==> src/rtl/watch_date_pkg.sv <==
// watch_date_pkg
// Shared definitions for the calendar stage: field widths, the packed
// bin_date layout, month and weekday constants, and a weekday helper.
// No ports (package).
package watch_date_pkg;

  localparam int YEAR_W  = 7;
  localparam int MONTH_W = 4;
  localparam int DAY_W   = 5;
  localparam int WDAY_W  = 3;

  // Bit offsets of each field inside bin_date.
  localparam int DAY_LSB   = 0;
  localparam int MONTH_LSB = 5;
  localparam int YEAR_LSB  = 9;

  localparam logic [MONTH_W-1:0] JAN = 4'd1;
  localparam logic [MONTH_W-1:0] FEB = 4'd2;
  localparam logic [MONTH_W-1:0] MAR = 4'd3;
  localparam logic [MONTH_W-1:0] APR = 4'd4;
  localparam logic [MONTH_W-1:0] MAY = 4'd5;
  localparam logic [MONTH_W-1:0] JUN = 4'd6;
  localparam logic [MONTH_W-1:0] JUL = 4'd7;
  localparam logic [MONTH_W-1:0] AUG = 4'd8;
  localparam logic [MONTH_W-1:0] SEP = 4'd9;
  localparam logic [MONTH_W-1:0] OCT = 4'd10;
  localparam logic [MONTH_W-1:0] NOV = 4'd11;
  localparam logic [MONTH_W-1:0] DEC = 4'd12;

  localparam logic [WDAY_W-1:0] SUN = 3'd0;
  localparam logic [WDAY_W-1:0] MON = 3'd1;
  localparam logic [WDAY_W-1:0] TUE = 3'd2;
  localparam logic [WDAY_W-1:0] WED = 3'd3;
  localparam logic [WDAY_W-1:0] THU = 3'd4;
  localparam logic [WDAY_W-1:0] FRI = 3'd5;
  localparam logic [WDAY_W-1:0] SAT = 3'd6;

  localparam logic [YEAR_W-1:0] YEAR_MAX = 7'd99;

  // Packed view of bin_date; the member order reproduces the bit offsets above.
  typedef struct packed {
    logic [YEAR_W-1:0]  year;
    logic [MONTH_W-1:0] month;
    logic [DAY_W-1:0]   day;
  } date_t;

  // Weekday successor, Saturday wraps to Sunday.
  function automatic logic [WDAY_W-1:0] next_wday(input logic [WDAY_W-1:0] w);
    logic [WDAY_W-1:0] n;
    if (w == SAT) begin
      n = SUN;
    end else begin
      n = w + 3'd1;
    end
    return n;
  endfunction

endpackage

==> src/rtl/watch_date_if.sv <==
// watch_date_if
// Bundles the calendar stage's pulse/load inputs and date outputs.
//   master : setting logic / time counter side (drives en_day, set_date, bin_*)
//   slave  : watch_date itself (drives year, month, day, wday, en_year, set_err)
interface watch_date_if;
  import watch_date_pkg::*;

  logic                  en_day;
  logic                  set_date;
  logic [15:0]           bin_date;
  logic [WDAY_W-1:0]     bin_wday;
  logic [YEAR_W-1:0]     year;
  logic [MONTH_W-1:0]    month;
  logic [DAY_W-1:0]      day;
  logic [WDAY_W-1:0]     wday;
  logic                  en_year;
  logic                  set_err;

  modport master (
    output en_day, set_date, bin_date, bin_wday,
    input  year, month, day, wday, en_year, set_err
  );

  modport slave (
    input  en_day, set_date, bin_date, bin_wday,
    output year, month, day, wday, en_year, set_err
  );

endinterface

==> src/rtl/watch_date_month_len.sv <==
// month_len
// Purely combinational month length lookup.
//   month    in  : month number (1..12 legal)
//   year     in  : two-digit year offset from 2000
//   days     out : days in that month (0 when month is illegal)
//   month_ok out : month lies in 1..12
// Every year divisible by four is leap; in 2000..2099 that includes 2000.
module month_len
  import watch_date_pkg::*;
(
  input  logic [MONTH_W-1:0] month,
  input  logic [YEAR_W-1:0]  year,
  output logic [DAY_W-1:0]   days,
  output logic               month_ok
);

  // Month length table with February leap adjustment.
  always_comb begin
    days     = 5'd0;
    month_ok = 1'b1;
    case (month)
      JAN, MAR, MAY, JUL, AUG, OCT, DEC: days = 5'd31;
      APR, JUN, SEP, NOV:                days = 5'd30;
      FEB: begin
        if (year[1:0] == 2'b00) begin
          days = 5'd29;
        end else begin
          days = 5'd28;
        end
      end
      default: begin
        days     = 5'd0;
        month_ok = 1'b0;
      end
    endcase
  end

endmodule

==> src/rtl/watch_date.sv <==
// watch_date
// Calendar stage behind the time-of-day counter. Advances day/month/year/
// weekday on each en_day pulse and accepts validated date loads.
//   clk  in : system clock
//   rst  in : asynchronous active-low reset
//   bus     : watch_date_if.slave
//             in  en_day, set_date, bin_date {year,month,day}, bin_wday
//             out year, month, day, wday, en_year (Dec 31 -> Jan 1 pulse),
//                 set_err (rejected load pulse)
// Priority: set_date, then en_day, then hold. All outputs are registered.
module watch_date
  import watch_date_pkg::*;
#(
  parameter int RST_YEAR  = 0,
  parameter int RST_MONTH = 1,
  parameter int RST_DAY   = 1,
  parameter int RST_WDAY  = 6
) (
  input  logic         clk,
  input  logic         rst,
  watch_date_if.slave  bus
);

  localparam logic [YEAR_W-1:0]  RST_YEAR_L  = RST_YEAR[YEAR_W-1:0];
  localparam logic [MONTH_W-1:0] RST_MONTH_L = RST_MONTH[MONTH_W-1:0];
  localparam logic [DAY_W-1:0]   RST_DAY_L   = RST_DAY[DAY_W-1:0];
  localparam logic [WDAY_W-1:0]  RST_WDAY_L  = RST_WDAY[WDAY_W-1:0];

  logic [YEAR_W-1:0]  year_q,  year_d;
  logic [MONTH_W-1:0] month_q, month_d;
  logic [DAY_W-1:0]   day_q,   day_d;
  logic [WDAY_W-1:0]  wday_q,  wday_d;
  logic               en_year_q, en_year_d;
  logic               set_err_q, set_err_d;

  date_t              ld_s;
  logic [DAY_W-1:0]   cur_days_s, ld_days_s;
  logic               cur_month_ok_s, ld_month_ok_s;
  logic               ld_ok_s;
  logic               last_day_s;

  assign ld_s = date_t'(bus.bin_date);

  // Length of the month currently held, used by the advance path.
  month_len u_cur_len (
    .month    (month_q),
    .year     (year_q),
    .days     (cur_days_s),
    .month_ok (cur_month_ok_s)
  );

  // Length of the month being loaded; leap check uses the incoming year.
  month_len u_ld_len (
    .month    (ld_s.month),
    .year     (ld_s.year),
    .days     (ld_days_s),
    .month_ok (ld_month_ok_s)
  );

  assign ld_ok_s = (ld_s.year <= YEAR_MAX) && ld_month_ok_s &&
                   (ld_s.day != 5'd0) && (ld_s.day <= ld_days_s) &&
                   (bus.bin_wday <= SAT);

  // An illegal month cannot occur in practice; treating it as month end
  // keeps the advance path well defined anyway.
  assign last_day_s = !cur_month_ok_s || (day_q >= cur_days_s);

  // Next-state: load beats advance beats hold; pulses default low.
  always_comb begin
    year_d    = year_q;
    month_d   = month_q;
    day_d     = day_q;
    wday_d    = wday_q;
    en_year_d = 1'b0;
    set_err_d = 1'b0;
    if (bus.set_date) begin
      if (ld_ok_s) begin
        year_d  = ld_s.year;
        month_d = ld_s.month;
        day_d   = ld_s.day;
        wday_d  = bus.bin_wday;
      end else begin
        set_err_d = 1'b1;
      end
    end else if (bus.en_day) begin
      wday_d = next_wday(wday_q);
      if (!last_day_s) begin
        day_d = day_q + 5'd1;
      end else if (month_q < DEC) begin
        day_d   = 5'd1;
        month_d = month_q + 4'd1;
      end else begin
        day_d     = 5'd1;
        month_d   = JAN;
        en_year_d = 1'b1;
        if (year_q == YEAR_MAX) begin
          year_d = 7'd0;
        end else begin
          year_d = year_q + 7'd1;
        end
      end
    end else begin
      year_d = year_q;
    end
  end

  // State and output registers.
  always_ff @(posedge clk or negedge rst) begin
    if (!rst) begin
      year_q    <= RST_YEAR_L;
      month_q   <= RST_MONTH_L;
      day_q     <= RST_DAY_L;
      wday_q    <= RST_WDAY_L;
      en_year_q <= 1'b0;
      set_err_q <= 1'b0;
    end else begin
      year_q    <= year_d;
      month_q   <= month_d;
      day_q     <= day_d;
      wday_q    <= wday_d;
      en_year_q <= en_year_d;
      set_err_q <= set_err_d;
    end
  end

  assign bus.year    = year_q;
  assign bus.month   = month_q;
  assign bus.day     = day_q;
  assign bus.wday    = wday_q;
  assign bus.en_year = en_year_q;
  assign bus.set_err = set_err_q;

endmodule

==> src/flat_wrapper.sv <==
// flat-port wrapper written by rule: the top's interface ports become plain ports
module watch_date_flat import watch_date_pkg::*;
#(
  parameter int RST_YEAR  = 0,
  parameter int RST_MONTH = 1,
  parameter int RST_DAY   = 1,
  parameter int RST_WDAY  = 6
)
  (clk, rst, bus_en_day, bus_set_date, bus_bin_date, bus_bin_wday, bus_year, bus_month, bus_day, bus_wday, bus_en_year, bus_set_err);
  watch_date_if bus_i ();
  input  logic clk;
  input  logic rst;
  input wire logic [$bits(bus_i.en_day)-1:0] bus_en_day;
  input wire logic [$bits(bus_i.set_date)-1:0] bus_set_date;
  input wire logic [$bits(bus_i.bin_date)-1:0] bus_bin_date;
  input wire logic [$bits(bus_i.bin_wday)-1:0] bus_bin_wday;
  output wire logic [$bits(bus_i.year)-1:0] bus_year;
  output wire logic [$bits(bus_i.month)-1:0] bus_month;
  output wire logic [$bits(bus_i.day)-1:0] bus_day;
  output wire logic [$bits(bus_i.wday)-1:0] bus_wday;
  output wire logic [$bits(bus_i.en_year)-1:0] bus_en_year;
  output wire logic [$bits(bus_i.set_err)-1:0] bus_set_err;
  assign bus_i.en_day = bus_en_day;
  assign bus_i.set_date = bus_set_date;
  assign bus_i.bin_date = bus_bin_date;
  assign bus_i.bin_wday = bus_bin_wday;
  assign bus_year = bus_i.year;
  assign bus_month = bus_i.month;
  assign bus_day = bus_i.day;
  assign bus_wday = bus_i.wday;
  assign bus_en_year = bus_i.en_year;
  assign bus_set_err = bus_i.set_err;
  watch_date #(.RST_YEAR(RST_YEAR), .RST_MONTH(RST_MONTH), .RST_DAY(RST_DAY), .RST_WDAY(RST_WDAY)) u_core (.clk(clk), .rst(rst), .bus(bus_i));
endmodule
==> config.mk <==
export PLATFORM = ihp-sg13g2
export DESIGN_NAME = watch_date_flat
export DESIGN_NICKNAME = d
export VERILOG_FILES = /design/src/rtl/watch_date_pkg.sv /design/src/rtl/watch_date_if.sv /design/src/rtl/watch_date_month_len.sv /design/src/rtl/watch_date.sv /design/src/flat_wrapper.sv
export SDC_FILE = /design/constraint.sdc
export NUM_CORES = 1
export LEC_CHECK = 0
export BUFFER_PORTS_ARGS = -buffer_cell sg13g2_buf_2
export CAP_MARGIN = 20
export CORE_MARGIN = 25
export CORE_UTILIZATION = 40
export CTS_CLUSTER_SIZE = 6
export DETAILED_ROUTE_END_ITERATION = 10
export GPL_TIMING_DRIVEN = 0
export PLACE_DENSITY_LB_ADDON = 0.05
export REMOVE_ABC_BUFFERS = 1
export SLEW_MARGIN = 20
export SYNTH_ARGS = -nofsm -noshare
export SYNTH_HDL_FRONTEND = slang
export SYNTH_SLANG_ARGS = --single-unit
export TNS_END_PERCENT = 100
==> constraint.sdc <==
create_clock -name clk -period 4 [get_ports clk]
set_clock_uncertainty 0.15 [all_clocks]
set_input_delay 0.4 -clock clk [delete_from_list [all_inputs] [get_ports clk]]
set_output_delay 0.4 -clock clk [all_outputs]
set_load 0.05 [all_outputs]
Yosys cells after proc, flatten, opt, wreduce, memory -nomap -nowiden
Index checks and enable logic that the tools add are counted.
{"block": "classes", "muxes": 31, "n_reduce_logical": 20, "n_addsub": 4, "order_cmp": 5, "n_eq_ne": 28}
{"op": "$mux 7", "count": 6}
{"op": "$eq 4x4->1 const B", "count": 10}
{"op": "$eq 4x3->1 const B", "count": 8}
{"op": "$pmux 5 s3", "count": 2}
{"op": "$reduce_or 12->1", "count": 2}
{"op": "$mux 4", "count": 5}
{"op": "$mux 5", "count": 4}
{"op": "$eq 4x2->1 const B", "count": 4}
{"op": "$reduce_or 7->1", "count": 2}
{"op": "$mux 3", "count": 4}
{"op": "$mux 1", "count": 10}
{"op": "$eq 4x1->1 const B", "count": 2}
{"op": "$reduce_or 4->1", "count": 2}
{"op": "$add 7x1->7 const B", "count": 1}
{"op": "$eq 7x7->1 const B", "count": 1}
{"op": "$le 7x7->1 const B", "count": 1}
{"op": "$add 5x1->5 const B", "count": 1}
{"op": "$ge 5x5->1", "count": 1}
{"op": "$le 5x5->1", "count": 1}
{"op": "$reduce_bool 5->1", "count": 1}
{"op": "$add 4x1->4 const B", "count": 1}
{"op": "$logic_and 1x1->1", "count": 4}
{"op": "$logic_not 2->1", "count": 2}
{"op": "$lt 4x4->1 const B", "count": 1}
{"op": "11 further kinds", "count": 12}
{"block": "word_totals", "register_bits": 21, "word_cells": 94, "in_bits": 23}

Depth between registers and ports, before layout
Gate-level depths: netlist (run 1).
{"block": "depth", "word_depth": 9, "depth_mapped": 8}

Modules after synthesis
Synthesis (run 1) repeated with hierarchy kept, for this count alone.
{"block": "unflattened", "cells_unflattened": 236, "hier_area_um2": 2984.3}
{"mod": "watch_date", "area_each_um2": 2719.4, "seq_area_each_um2": 1028.8, "n_inst": 1, "cells_per_inst": 204}
{"mod": "month_len", "area_each_um2": 132.5, "seq_area_each_um2": 0.0, "n_inst": 2, "cells_per_inst": 16}

Worst setup path before layout (run 1)
Ideal clock, no wire load.
{"block": "synth_timing", "kind": "input to register", "startpoint": "in bus_bin_date[13]", "endpoint": "reg u_core.day_q[2], in the netlist u_core.bus.day[2]", "path_stages": 7, "arrival_time_ns": 1.328, "required_time_ns": 3.723, "setup_ns": 0.127, "path_slack_ns": 2.394, "cell_sequence": "or3_1 > a221oi_1 > nand3_1 > nor2_2 > buf_8 > nand3b_1 > nand3_1"}
{"block": "synth_via", "elab_chain_cells": 7}
{"element": "start: declaration", "line": "flat_wrapper.sv:15", "text": "input wire logic [$bits(bus_i.bin_date)-1:0] bus_bin_date;"}
{"element": "$le 7x7->1", "line": "watch_date.sv:60", "text": "assign ld_ok_s = (ld_s.year <= YEAR_MAX) && ld_month_ok_s &&"}
{"element": "$logic_and 1x1->1 (2 in a row)", "line": "watch_date.sv:60"}
{"element": "$logic_and 1x1->1 (2 in a row)", "line": "watch_date.sv:61", "text": "(ld_s.day != 5'd0) && (ld_s.day <= ld_days_s) &&"}
{"element": "$ne 2x1->1 (no line)"}
{"element": "$reduce_and 2->1 (no line)"}
{"element": "end signal: assignment", "line": "watch_date.sv:119", "text": "day_q <= day_d;"}
{"element": "end: declaration", "line": "watch_date.sv:31", "text": "logic [DAY_W-1:0] day_q, day_d;"}
No other way between the ends.
A chain may end at the register's enable or synchronous reset.

Worst setup path after layout (run 1)
{"block": "layout_timing", "startpoint": "in bus_bin_date[13]", "endpoint": "reg u_core.month_q[3], in the netlist u_core.bus.month[3]"}
{"block": "layout_via", "elab_chain_cells": 7}
{"element": "$le 7x7->1", "line": "watch_date.sv:60"}
{"element": "$logic_and 1x1->1 (2 in a row)", "line": "watch_date.sv:60"}
{"element": "$logic_and 1x1->1 (2 in a row)", "line": "watch_date.sv:61"}
{"element": "$ne 2x1->1 (no line)"}
{"element": "$reduce_and 3->1 (no line)"}
{"element": "end signal: assignment", "line": "watch_date.sv:118", "text": "month_q <= month_d;"}
{"element": "end: declaration", "line": "watch_date.sv:30", "text": "logic [MONTH_W-1:0] month_q, month_d;"}
No other way between the ends.

==> run metrics, run 1 <==
CTS HTree Levels 2; fill cell count 426; post-CTS setup buffers 0; WL Metal4 93 µm; clock power share 10.9%; die width 133 µm; TritonCTS clock tree done; GPL Wtd Cong 0.509; period utilization 48.6%; Pwr Total 0.899 mW; NetSw 0.350 mW; RR Startpoint u_core.bus.month[0]; Tap Cells 0; r2r setup slk 2.49 ns; Final ANT Viol Nets 0; worst slew pin tran 0.406 ns; DRC errors left 0; Critical Path Most Common Cell buf_1; max-fanout violation count 0; CP arrival 1.85 ns; Hold WC Path Type flop to flop; Avg Inst Size Synth 13.4 µm²; Post-Route WL 6650 µm; worst hold start u_core.bus.day[4]; Detailed Place HPWL 5350 µm; sequential cell area 1030 µm²; WL Metal2 3560 µm; largest net degree at the start of global routing 9; Gate power share 41.2%; first-pass GRT wire length 10000 µm; Seq pwr share 47.9%; via count 1585; hold path endpoint u_core.bus.day[4]; r2r worst-path depth 6; Yosys warning total 1; CTS clock-pin slew for the worst setup and hold paths 0.05 ns; DRT iter0 DRCs 63; Pleak 214 nW; top cell type's share of synthesized area 37.7%; Worst-Skew Late Latency 0.19 ns; num ports 44; area of the core 6520 µm²; # hold bufs at CTS 0; Setup CP Type input port to flop; Peak supply drop 0.00192 V; CP max stage delay 0.23 ns; Rows 21; share of cells above drive strength 1 20.4%; clock root cell buf_4; min Tclk post-route 1.94 ns; die height 133 µm; synth top area cells dfrbpq_1 38%, a22oi_1 6.0%, nand2_1 5.6%; #FFs+latches synth 21; diode count 0; vias in the first global route 1527; initial antenna violation count 0; final setup vio count 0; Max-Cap Viols 0; CP Launch Type input port; Syn Std Cell Area 2730 µm²; CP max FO 8; Power Density 279 nW/µm²; reg2reg end u_core.bus.month[0]; Final Max Tran Viols 0; Multi-input gate area 1520 µm²; setup_tns 0 ns; final net count 282; RSZ-0062 raised after global routing false; largest area contributor in the netlist dfrbpq_1; Clock Sinks 21; Crit-path slowest cell nand3_1; outcome complete, no violations; gr usage total 5.10%; Yosys cell types 29; port bufs 43; die area 17600 µm²; CTS buffer count 5; drt wl/cell 25.6 µm; Peak Freq 515 MHz; Worst setup EP type flop; initial core utilization 41.9%; area growth from synthesis to layout 17.9%; Initial DRT Pass Iterations 4; Seq/Total Area, Yosys 37.7%; Vias/cell 6.10; critical path, cell by cell buf_2 > or3_1 > a221oi_1 > nand3_1 > nor2_2 > buf_1 > buf_1 > mux2_2 > o21ai_1; Post-Syn Instances 204; CTS Buffer Depth 2; WP data required 3.90 ns; post_cts resized 0; total gr overflow 0; WHS Path Cells 2; Hold Violations, Final 0; routed wl Metal3 2990 µm; Slew HR 83.8%; Switching Share 39.0%; Int Power 0.548 mW
[per-stage QoR]
stage / util (%) / hold slack (ns) / worst slack [ns] / instances / cell area (µm²)
after floorplan: - / 0.190 / 2.33 / 197 / 2650
after global placement: 46.7 / 0.150 / 1.95 / 240 / 3040
after detailed placement: 48.1 / 0.150 / 1.87 / 252 / 3130
after CTS: 49.4 / 0.165 / 2.07 / 260 / 3220
after global routing: 49.4 / 0.216 / 1.92 / 260 / 3220
final: 49.4 / 0.164 / 2.06 / 260 / 3220
[how the worst max path moves through the flow]
stage,startpoint,end,depth (start not counted)
finish,bus_bin_date[13],u_core.bus.month[3],9
global route,bus_bin_date[13],u_core.bus.month[3],9
CTS,bus_bin_date[13],u_core.bus.month[3],9
detailed placement,bus_set_date,u_core.bus.month[3],9
global placement,bus_bin_date[13],u_core.bus.year[0],7
floorplan,bus_bin_date[13],u_core.bus.month[3],6
[Yosys cell counts]
cell	n
mux2_2	1
nor2_1	18
and2_1	6
nor3_1	11
nand2b_1	4
nor2_2	1
buf_2	2
a21oi_1	9
buf_8	1
mux2_1	2
a21o_1	8
a22oi_1	15
nand3_1	9
and3_1	2
buf_4	1
a221oi_1	4
nor2b_1	9
or3_1	2
nor4_1	5
nand3b_1	5
or2_2	3
buf_1	3
inv_1	19
o21ai_1	15
or2_1	2
xnor2_1	1
nand2_1	21
dfrbpq_1	21
nand4_1	4
[critical path, delay by kind of cell]
| kind | cells | cell delay (ns) |
|---|---|---|
| AO/OA/AOI/OAI | 2 | 0.23 |
| AND/OR/NAND/NOR | 3 | 0.52 |
| multiplexers | 1 | 0.22 |
| buffers and inverters | 3 | 0.47 |
[cell families (layout without fill, tap and decap cells)]
logic type / Yosys count / in the layout / share of synthesized area, %
AOI/OAI and AO/OA: 51 / 51 / 19.8
xor gates and xnor gates: 1 / 1 / 0.531
buffers and inverters: 26 / 82 / 6.64
DFF: 21 / 21 / 37.7
muxes: 3 / 3 / 2.06
and+or+nand+nor: 102 / 102 / 33.3
[power by group through the flow]
| stage | Clock [mW] | Sequential (mW) | Combinational (mW) |
|---|---|---|---|
| 4_1_cts | 0.101 | 0.430 | 0.374 |
| 3_5_place_dp | 0 | 0.435 | 0.370 |
| 2_1_floorplan | 0 | 0.520 | 0.165 |
| 3_3_place_gp | 0 | 0.437 | 0.364 |
| 6_report | 0.0981 | 0.430 | 0.370 |
| 5_1_grt | 0.111 | 0.441 | 0.401 |
[flip-flops by register name, indices dropped and copies added (netlist names)]
signal              flops
u_core.bus.set_err      1
u_core.bus.year         7
u_core.bus.wday         3
u_core.bus.en_year      1
u_core.bus.day          5
u_core.bus.month        4
[cells in the final DEF (no fill, tap or decap), types with 6 or more instances in the layout]
cell type / instances
nand2_1: 21
dfrbpq_1: 21
a22oi_1: 15
buf_2: 43
and2_1: 6
a21oi_1: 9
nor2_1: 18
a21o_1: 8
nand3_1: 9
buf_1: 12
o21ai_1: 15
nor3_1: 11
inv_1: 22
nor2b_1: 9
[layer usage]
metal / track usage, % / up-vias / part of all wire (%)
Metal1: - / 851 / -
Metal3: 8.40 / 22 / 45
Metal4: 0 / 0 / 1.4
Metal2: 12.4 / 712 / 54
Metal5: 0 / - / 0
[area by class of cell]
| class | instances | share of cell area [%] |
|---|---|---|
| multi-input combinational | 157 | 47.3 |
| inverter | 19 | 3.21 |
| sequential | 21 | 31.9 |
| clock buffer | 5 | 2.25 |
| timing repair buffer | 55 | 14.8 |
| clock inverter | 3 | 0.507 |
Note: power is estimated with default switching activity, not from simulation.
==> inputs of run 2 (changes only) <==
clock period = 1.7 ns   (was 4 ns; I/O delays follow)
==> run 2 against run 1 <==
  * Sequential power increased by 130%
  * Wire length increased by 0.41%
  * Hold slack lost 0.14 ns
  * Clock-buffer cell count stayed put
  * Register-to-register slack worse by 2.3 ns
  * First-iteration DRC count fell by 11%
  * Sequential share of layout area fell by 0.23 points
  * Power increased by 140%
  * Clock power increased by 140%
  * Cell area rose by 0.73%
  * Largest cell class unchanged
  * Highest routed layer unchanged
==> run metrics, run 2 (synthesis gave the netlist of run 1 again) <==
outcome complete, no violations; die area 17600 µm²; WP data required 1.61 ns; initial antenna violation count 0; Slew HR 87.5%; CP max FO 8; worst slew pin tran 0.314 ns; gr usage total 5.10%; WL Metal4 104 µm; vias in the first global route 1527; clock root cell buf_4; Hold Violations, Final 0; Rows 21; largest net degree at the start of global routing 9; CP Launch Point bus_bin_date[12]; CP arrival 1.45 ns; Peak Freq 646 MHz; Final Max Tran Viols 0; die height 133 µm; min Tclk post-route 1.55 ns; fin worst setup slack 0.151 ns; worst hold start bus_bin_date[9]; CP Launch Type input port; GPL Wtd Cong 0.509; final net count 285; CTS clock-pin slew for the worst setup and hold paths 0.04 ns; routed wl Metal3 3000 µm; Peak supply drop 0.00451 V; Setup CP Type input port to flop; Final ANT Viol Nets 0; worst slack at placement -0.201 ns; Pleak 213 nW; Hold WC Path Type input port to flop; area of the core 6520 µm²; Vias/cell 6.04; Worst setup EP type flop; period utilization 91.1%; die width 133 µm; WL Metal2 3570 µm; port bufs 43; CTS HTree Levels 2; RSZ-0062 raised after global routing false; CTS buffer count 5; Worst-Skew Late Latency 0.19 ns; Initial DRT Pass Iterations 4; share of cells above drive strength 1 20.5%; Clock Sinks 21; total gr overflow 0; TritonCTS clock tree done; DRT iter0 DRCs 56; Post-Route WL 6670 µm; CTS Buffer Depth 2; commonest non-fill, non-tap cells in the layout 44 x buf_2, 22 x inv_1, 21 x nand2_1, 21 x dfrbpq_1, 18 x nor2_1; Top reg by flops u_core.bus.year; diode count 0; area growth from synthesis to layout 18.7%; final setup vio count 0; via count 1588; initial core utilization 41.9%; Power Density 652 nW/µm²; Placed Cells 252; drt wl/cell 25.4 µm; Detailed Place HPWL 5350 µm; non-filler instance count after layout 263; most common cell after layout, fill and taps aside buf_2; num ports 44; # hold bufs at CTS 0; Largest register FFs 7; Tap Cells 0; RR Startpoint u_core.bus.month[0]; Max-Cap Viols 0; max-fanout violation count 0; DRC errors left 0; first-pass GRT wire length 10000 µm
run 2: cell types whose count changed in the layout (fill, tap and decap cells not counted):
cell   before  now
buf_1      12   14
buf_2      43   44
run 2: where the power goes:
group | total, mW | switching, mW | internal, mW
Sequential | 1.01 | 0.128 | 0.884
Combinational | 0.872 | 0.579 | 0.293
Clock | 0.231 | 0.117 | 0.114
run 2: worst paths after layout:
check,to,slack (ns),cells past startpoint
worst max-delay path,u_core.bus.month[3],0.15,9
worst min-delay path,u_core.bus.year[0],0.02,3
worst max register to register,u_core.bus.month[0],0.19,6
worst min register to register,u_core.bus.day[4],0.16,2
max in group asynchronous,u_core.bus.month[2],0.84,3
min in group asynchronous,u_core.bus.day[4],0.24,2
run 2: area by class of cell:
cell class | count | area, µm²
fill | 425 | 3270
multi-input combinational | 157 | 1520
sequential | 21 | 1030
timing repair buffer | 58 | 501
inverter | 19 | 103
clock buffer | 5 | 72.6
clock inverter | 3 | 16.3
run 2: what timing repair did:
item | 4_1_cts | 5_1_grt
endpoints found under the setup margin | 1 | 11
gates resized for setup | 0 | 1
setup buffers | 1 | 2
gates cloned | 0 | 0
pin swaps | 1 | 1
run 2: through the flow:
stage	power, mW	TNS [ns]	utilization [%]	cell area, µm²	hold slack (ns)
final	2.12	0	49.8	3240	0.0204
after global routing	2.24	0	49.8	3240	0.0223
after CTS	2.13	0	49.5	3230	0.0173
after detailed placement	1.89	-1.32	48.1	3130	0.150
after global placement	1.88	-0.622	46.7	3040	0.150
after floorplan	1.61	0	-	2650	0.0989
run 2: worst max-delay path: stages:
cell and delay, ns:
buf_2 0.07, or3_1 0.14, a221oi_1 0.18, nand3_1 0.15, nor2_2 0.12, buf_1 0.20, buf_2 0.17, mux2_2 0.20
o21ai_1 0.04
run 2: layer usage:
metal	GRT usage (%)	vias up	part of all wire (%)
Metal1	-	854	-
Metal2	12.5	711	54
Metal3	8.40	23	45
Metal4	0	0	1.6
Metal5	0	-	0
==> inputs of run 3 (changes only) <==
PLACE_DENSITY_LB_ADDON = 0.12   (was 0.05)
==> run 3 against run 2 <==
  * Cell area shrank 0.73%
  * Register-to-register slack worse by 0.03 ns
  * Highest routed layer unchanged
  * Power is 0.36% lower
  * Maximum frequency is 0.84% higher
  * Largest power group unchanged
  * Die area unchanged
  * Hold slack lost 0.011 ns
  * Sequential cell count unchanged
  * Core utilization shrank 0.36 points
  * Combinational power is 0.6% lower
  * Largest cell class unchanged
==> run metrics, run 3 (synthesis gave the netlist of run 1 again) <==
CTS buffer count 5; Post-Route WL 6430 µm; Initial DRT Pass Iterations 4; clock root cell buf_4; max-fanout violation count 0; Final ANT Viol Nets 0; global-route Metal4 utilization 0%; CP Buf/Inv Count 0; vias in the first global route 1640; post_cts resized 0; commonest non-fill, non-tap cells in the layout 43 x buf_2, 22 x inv_1, 21 x nand2_1, 21 x dfrbpq_1, 18 x nor2_1; area of the core 6520 µm²; num ports 44; first-pass GRT wire length 10100 µm; CP arrival 1.46 ns; # hold bufs at CTS 0; Vias/cell 5.94; Worst-Skew Late Latency 0.19 ns; largest net degree at the start of global routing 9; via count 1545; crit path capture u_core.bus.day[3]; CTS Buffer Depth 2; Power Density 655 nW/µm²; GPL Wtd Cong 0.513; setup_tns 0 ns; Setup CP Type flop to flop; worst slew pin tran 0.409 ns; layer carrying the most global-route usage Metal2; Clock Sinks 21; CTS clock-pin slew for the worst setup and hold paths 0.05 ns; RSZ-0062 raised after global routing false; final setup vio count 0; r2r worst-path depth 6; die area 17600 µm²; Tap Cells 0; period utilization 90.4%; die width 133 µm; post-CTS setup buffers 0; Max-Cap Viols 0; Multi-input gate area 1520 µm²; reg2reg end u_core.bus.day[3]; port bufs 43; Peak supply drop 0.00367 V; gr usage total 5.11%; DRT iter0 DRCs 93; fill cell count 413; Largest register FFs 7; Worst setup EP type flop; initial antenna violation count 0; most common cell after layout, fill and taps aside buf_2; CP Launch Type flop; Metal3 Resource Use GR 8.20%; r2r setup slk 0.16 ns; Crit path max-delay family simple AND/OR/NAND/NOR gates; final net count 282; Crit-path slowest cell nor4_1; RR Startpoint u_core.bus.month[0]; min Tclk post-route 1.54 ns; Rows 21; Pwr Total 2.11 mW; share of cells above drive strength 1 20.4%; TritonCTS clock tree done; sequential cell area 1030 µm²; area growth from synthesis to layout 17.9%; Top reg by flops u_core.bus.year; CP max stage delay 0.27 ns; Hold WC Path Type input port to flop; CTS HTree Levels 2; Pleak 216 nW; Hold Violations, Final 0; critical path, cell by cell nor2b_1 > mux2_1 > or2_1 > nor4_1 > nand4_1 > nand4_1; Final Max Tran Viols 0; drt wl/cell 24.7 µm; Detailed Place HPWL 5190 µm; DRC errors left 0; Metal2 Track Usage GR 12.8%; CP max FO 6; Worst path depth 6; initial core utilization 41.9%; diode count 0; WP data required 1.62 ns; total gr overflow 0; outcome complete, no violations; die height 133 µm; Critical Path Most Common Cell nand4_1; CP Launch Point u_core.bus.month[0]; Slew HR 83.7%; Fin Hold WS 0.00975 ns; Peak Freq 651 MHz
==> run 3: cell count changes in the layout (fill, tap and decap cells not counted) <==
cell / before / now
buf_1: 14 / 12
buf_2: 44 / 43
==> run 3: metrics by stage <==
step	std cells	utilization (%)	cell area, µm²	setup WS (ns)
2_1_floorplan	197	-	2650	0.240
3_3_place_gp	240	46.7	3040	-0.0980
3_5_place_dp	252	48.1	3130	-0.0195
4_1_cts	260	49.4	3220	0.164
5_1_grt	260	49.4	3220	0.0485
6_report	260	49.4	3220	0.164
==> run 3: layer usage <==
| layer | vias up | wire length, µm | share of wire (%) |
|---|---|---|---|
| Metal1 | 846 | - | - |
| Metal2 | 688 | 3490 | 54 |
| Metal3 | 11 | 2860 | 45 |
| Metal4 | 0 | 71 | 1.1 |
| Metal5 | - | 0 | 0 |
==> run 3: worst min path at each step <==
| stage | start | endpoint | slack (ns) | cells past startpoint |
|---|---|---|---|---|
| global placement | u_core.bus.day[4] | u_core.bus.day[4] | 0.15 | 2 |
| detailed placement | u_core.bus.day[4] | u_core.bus.day[4] | 0.16 | 2 |
| CTS | bus_bin_date[9] | u_core.bus.year[0] | 0.0008 | 3 |
| finish | bus_bin_date[9] | u_core.bus.year[0] | 0.01 | 3 |
| floorplan | bus_set_date | u_core.bus.month[2] | 0.1 | 1 |
| global route | bus_bin_date[9] | u_core.bus.year[0] | 0.01 | 3 |
==> run 3: tightest hold or removal path, stage by stage <==
cell and delay, ns:
buf_2 0.06, inv_1 0.03, a221oi_1 0.06
==> run 3: layout make-up <==
cell class / count / share of cell area [%]
multi-input combinational: 157 / 47.3
clock buffer: 5 / 2.25
sequential: 21 / 31.9
inverter: 19 / 3.21
clock inverter: 3 / 0.507
timing repair buffer: 55 / 14.8
==> run 3: report_power, final <==
| part | switching [mW] | internal [mW] |
|---|---|---|
| Combinational | 0.575 | 0.291 |
| Clock | 0.117 | 0.114 |
| Sequential | 0.126 | 0.884 |
| Total | 0.819 | 1.29 |
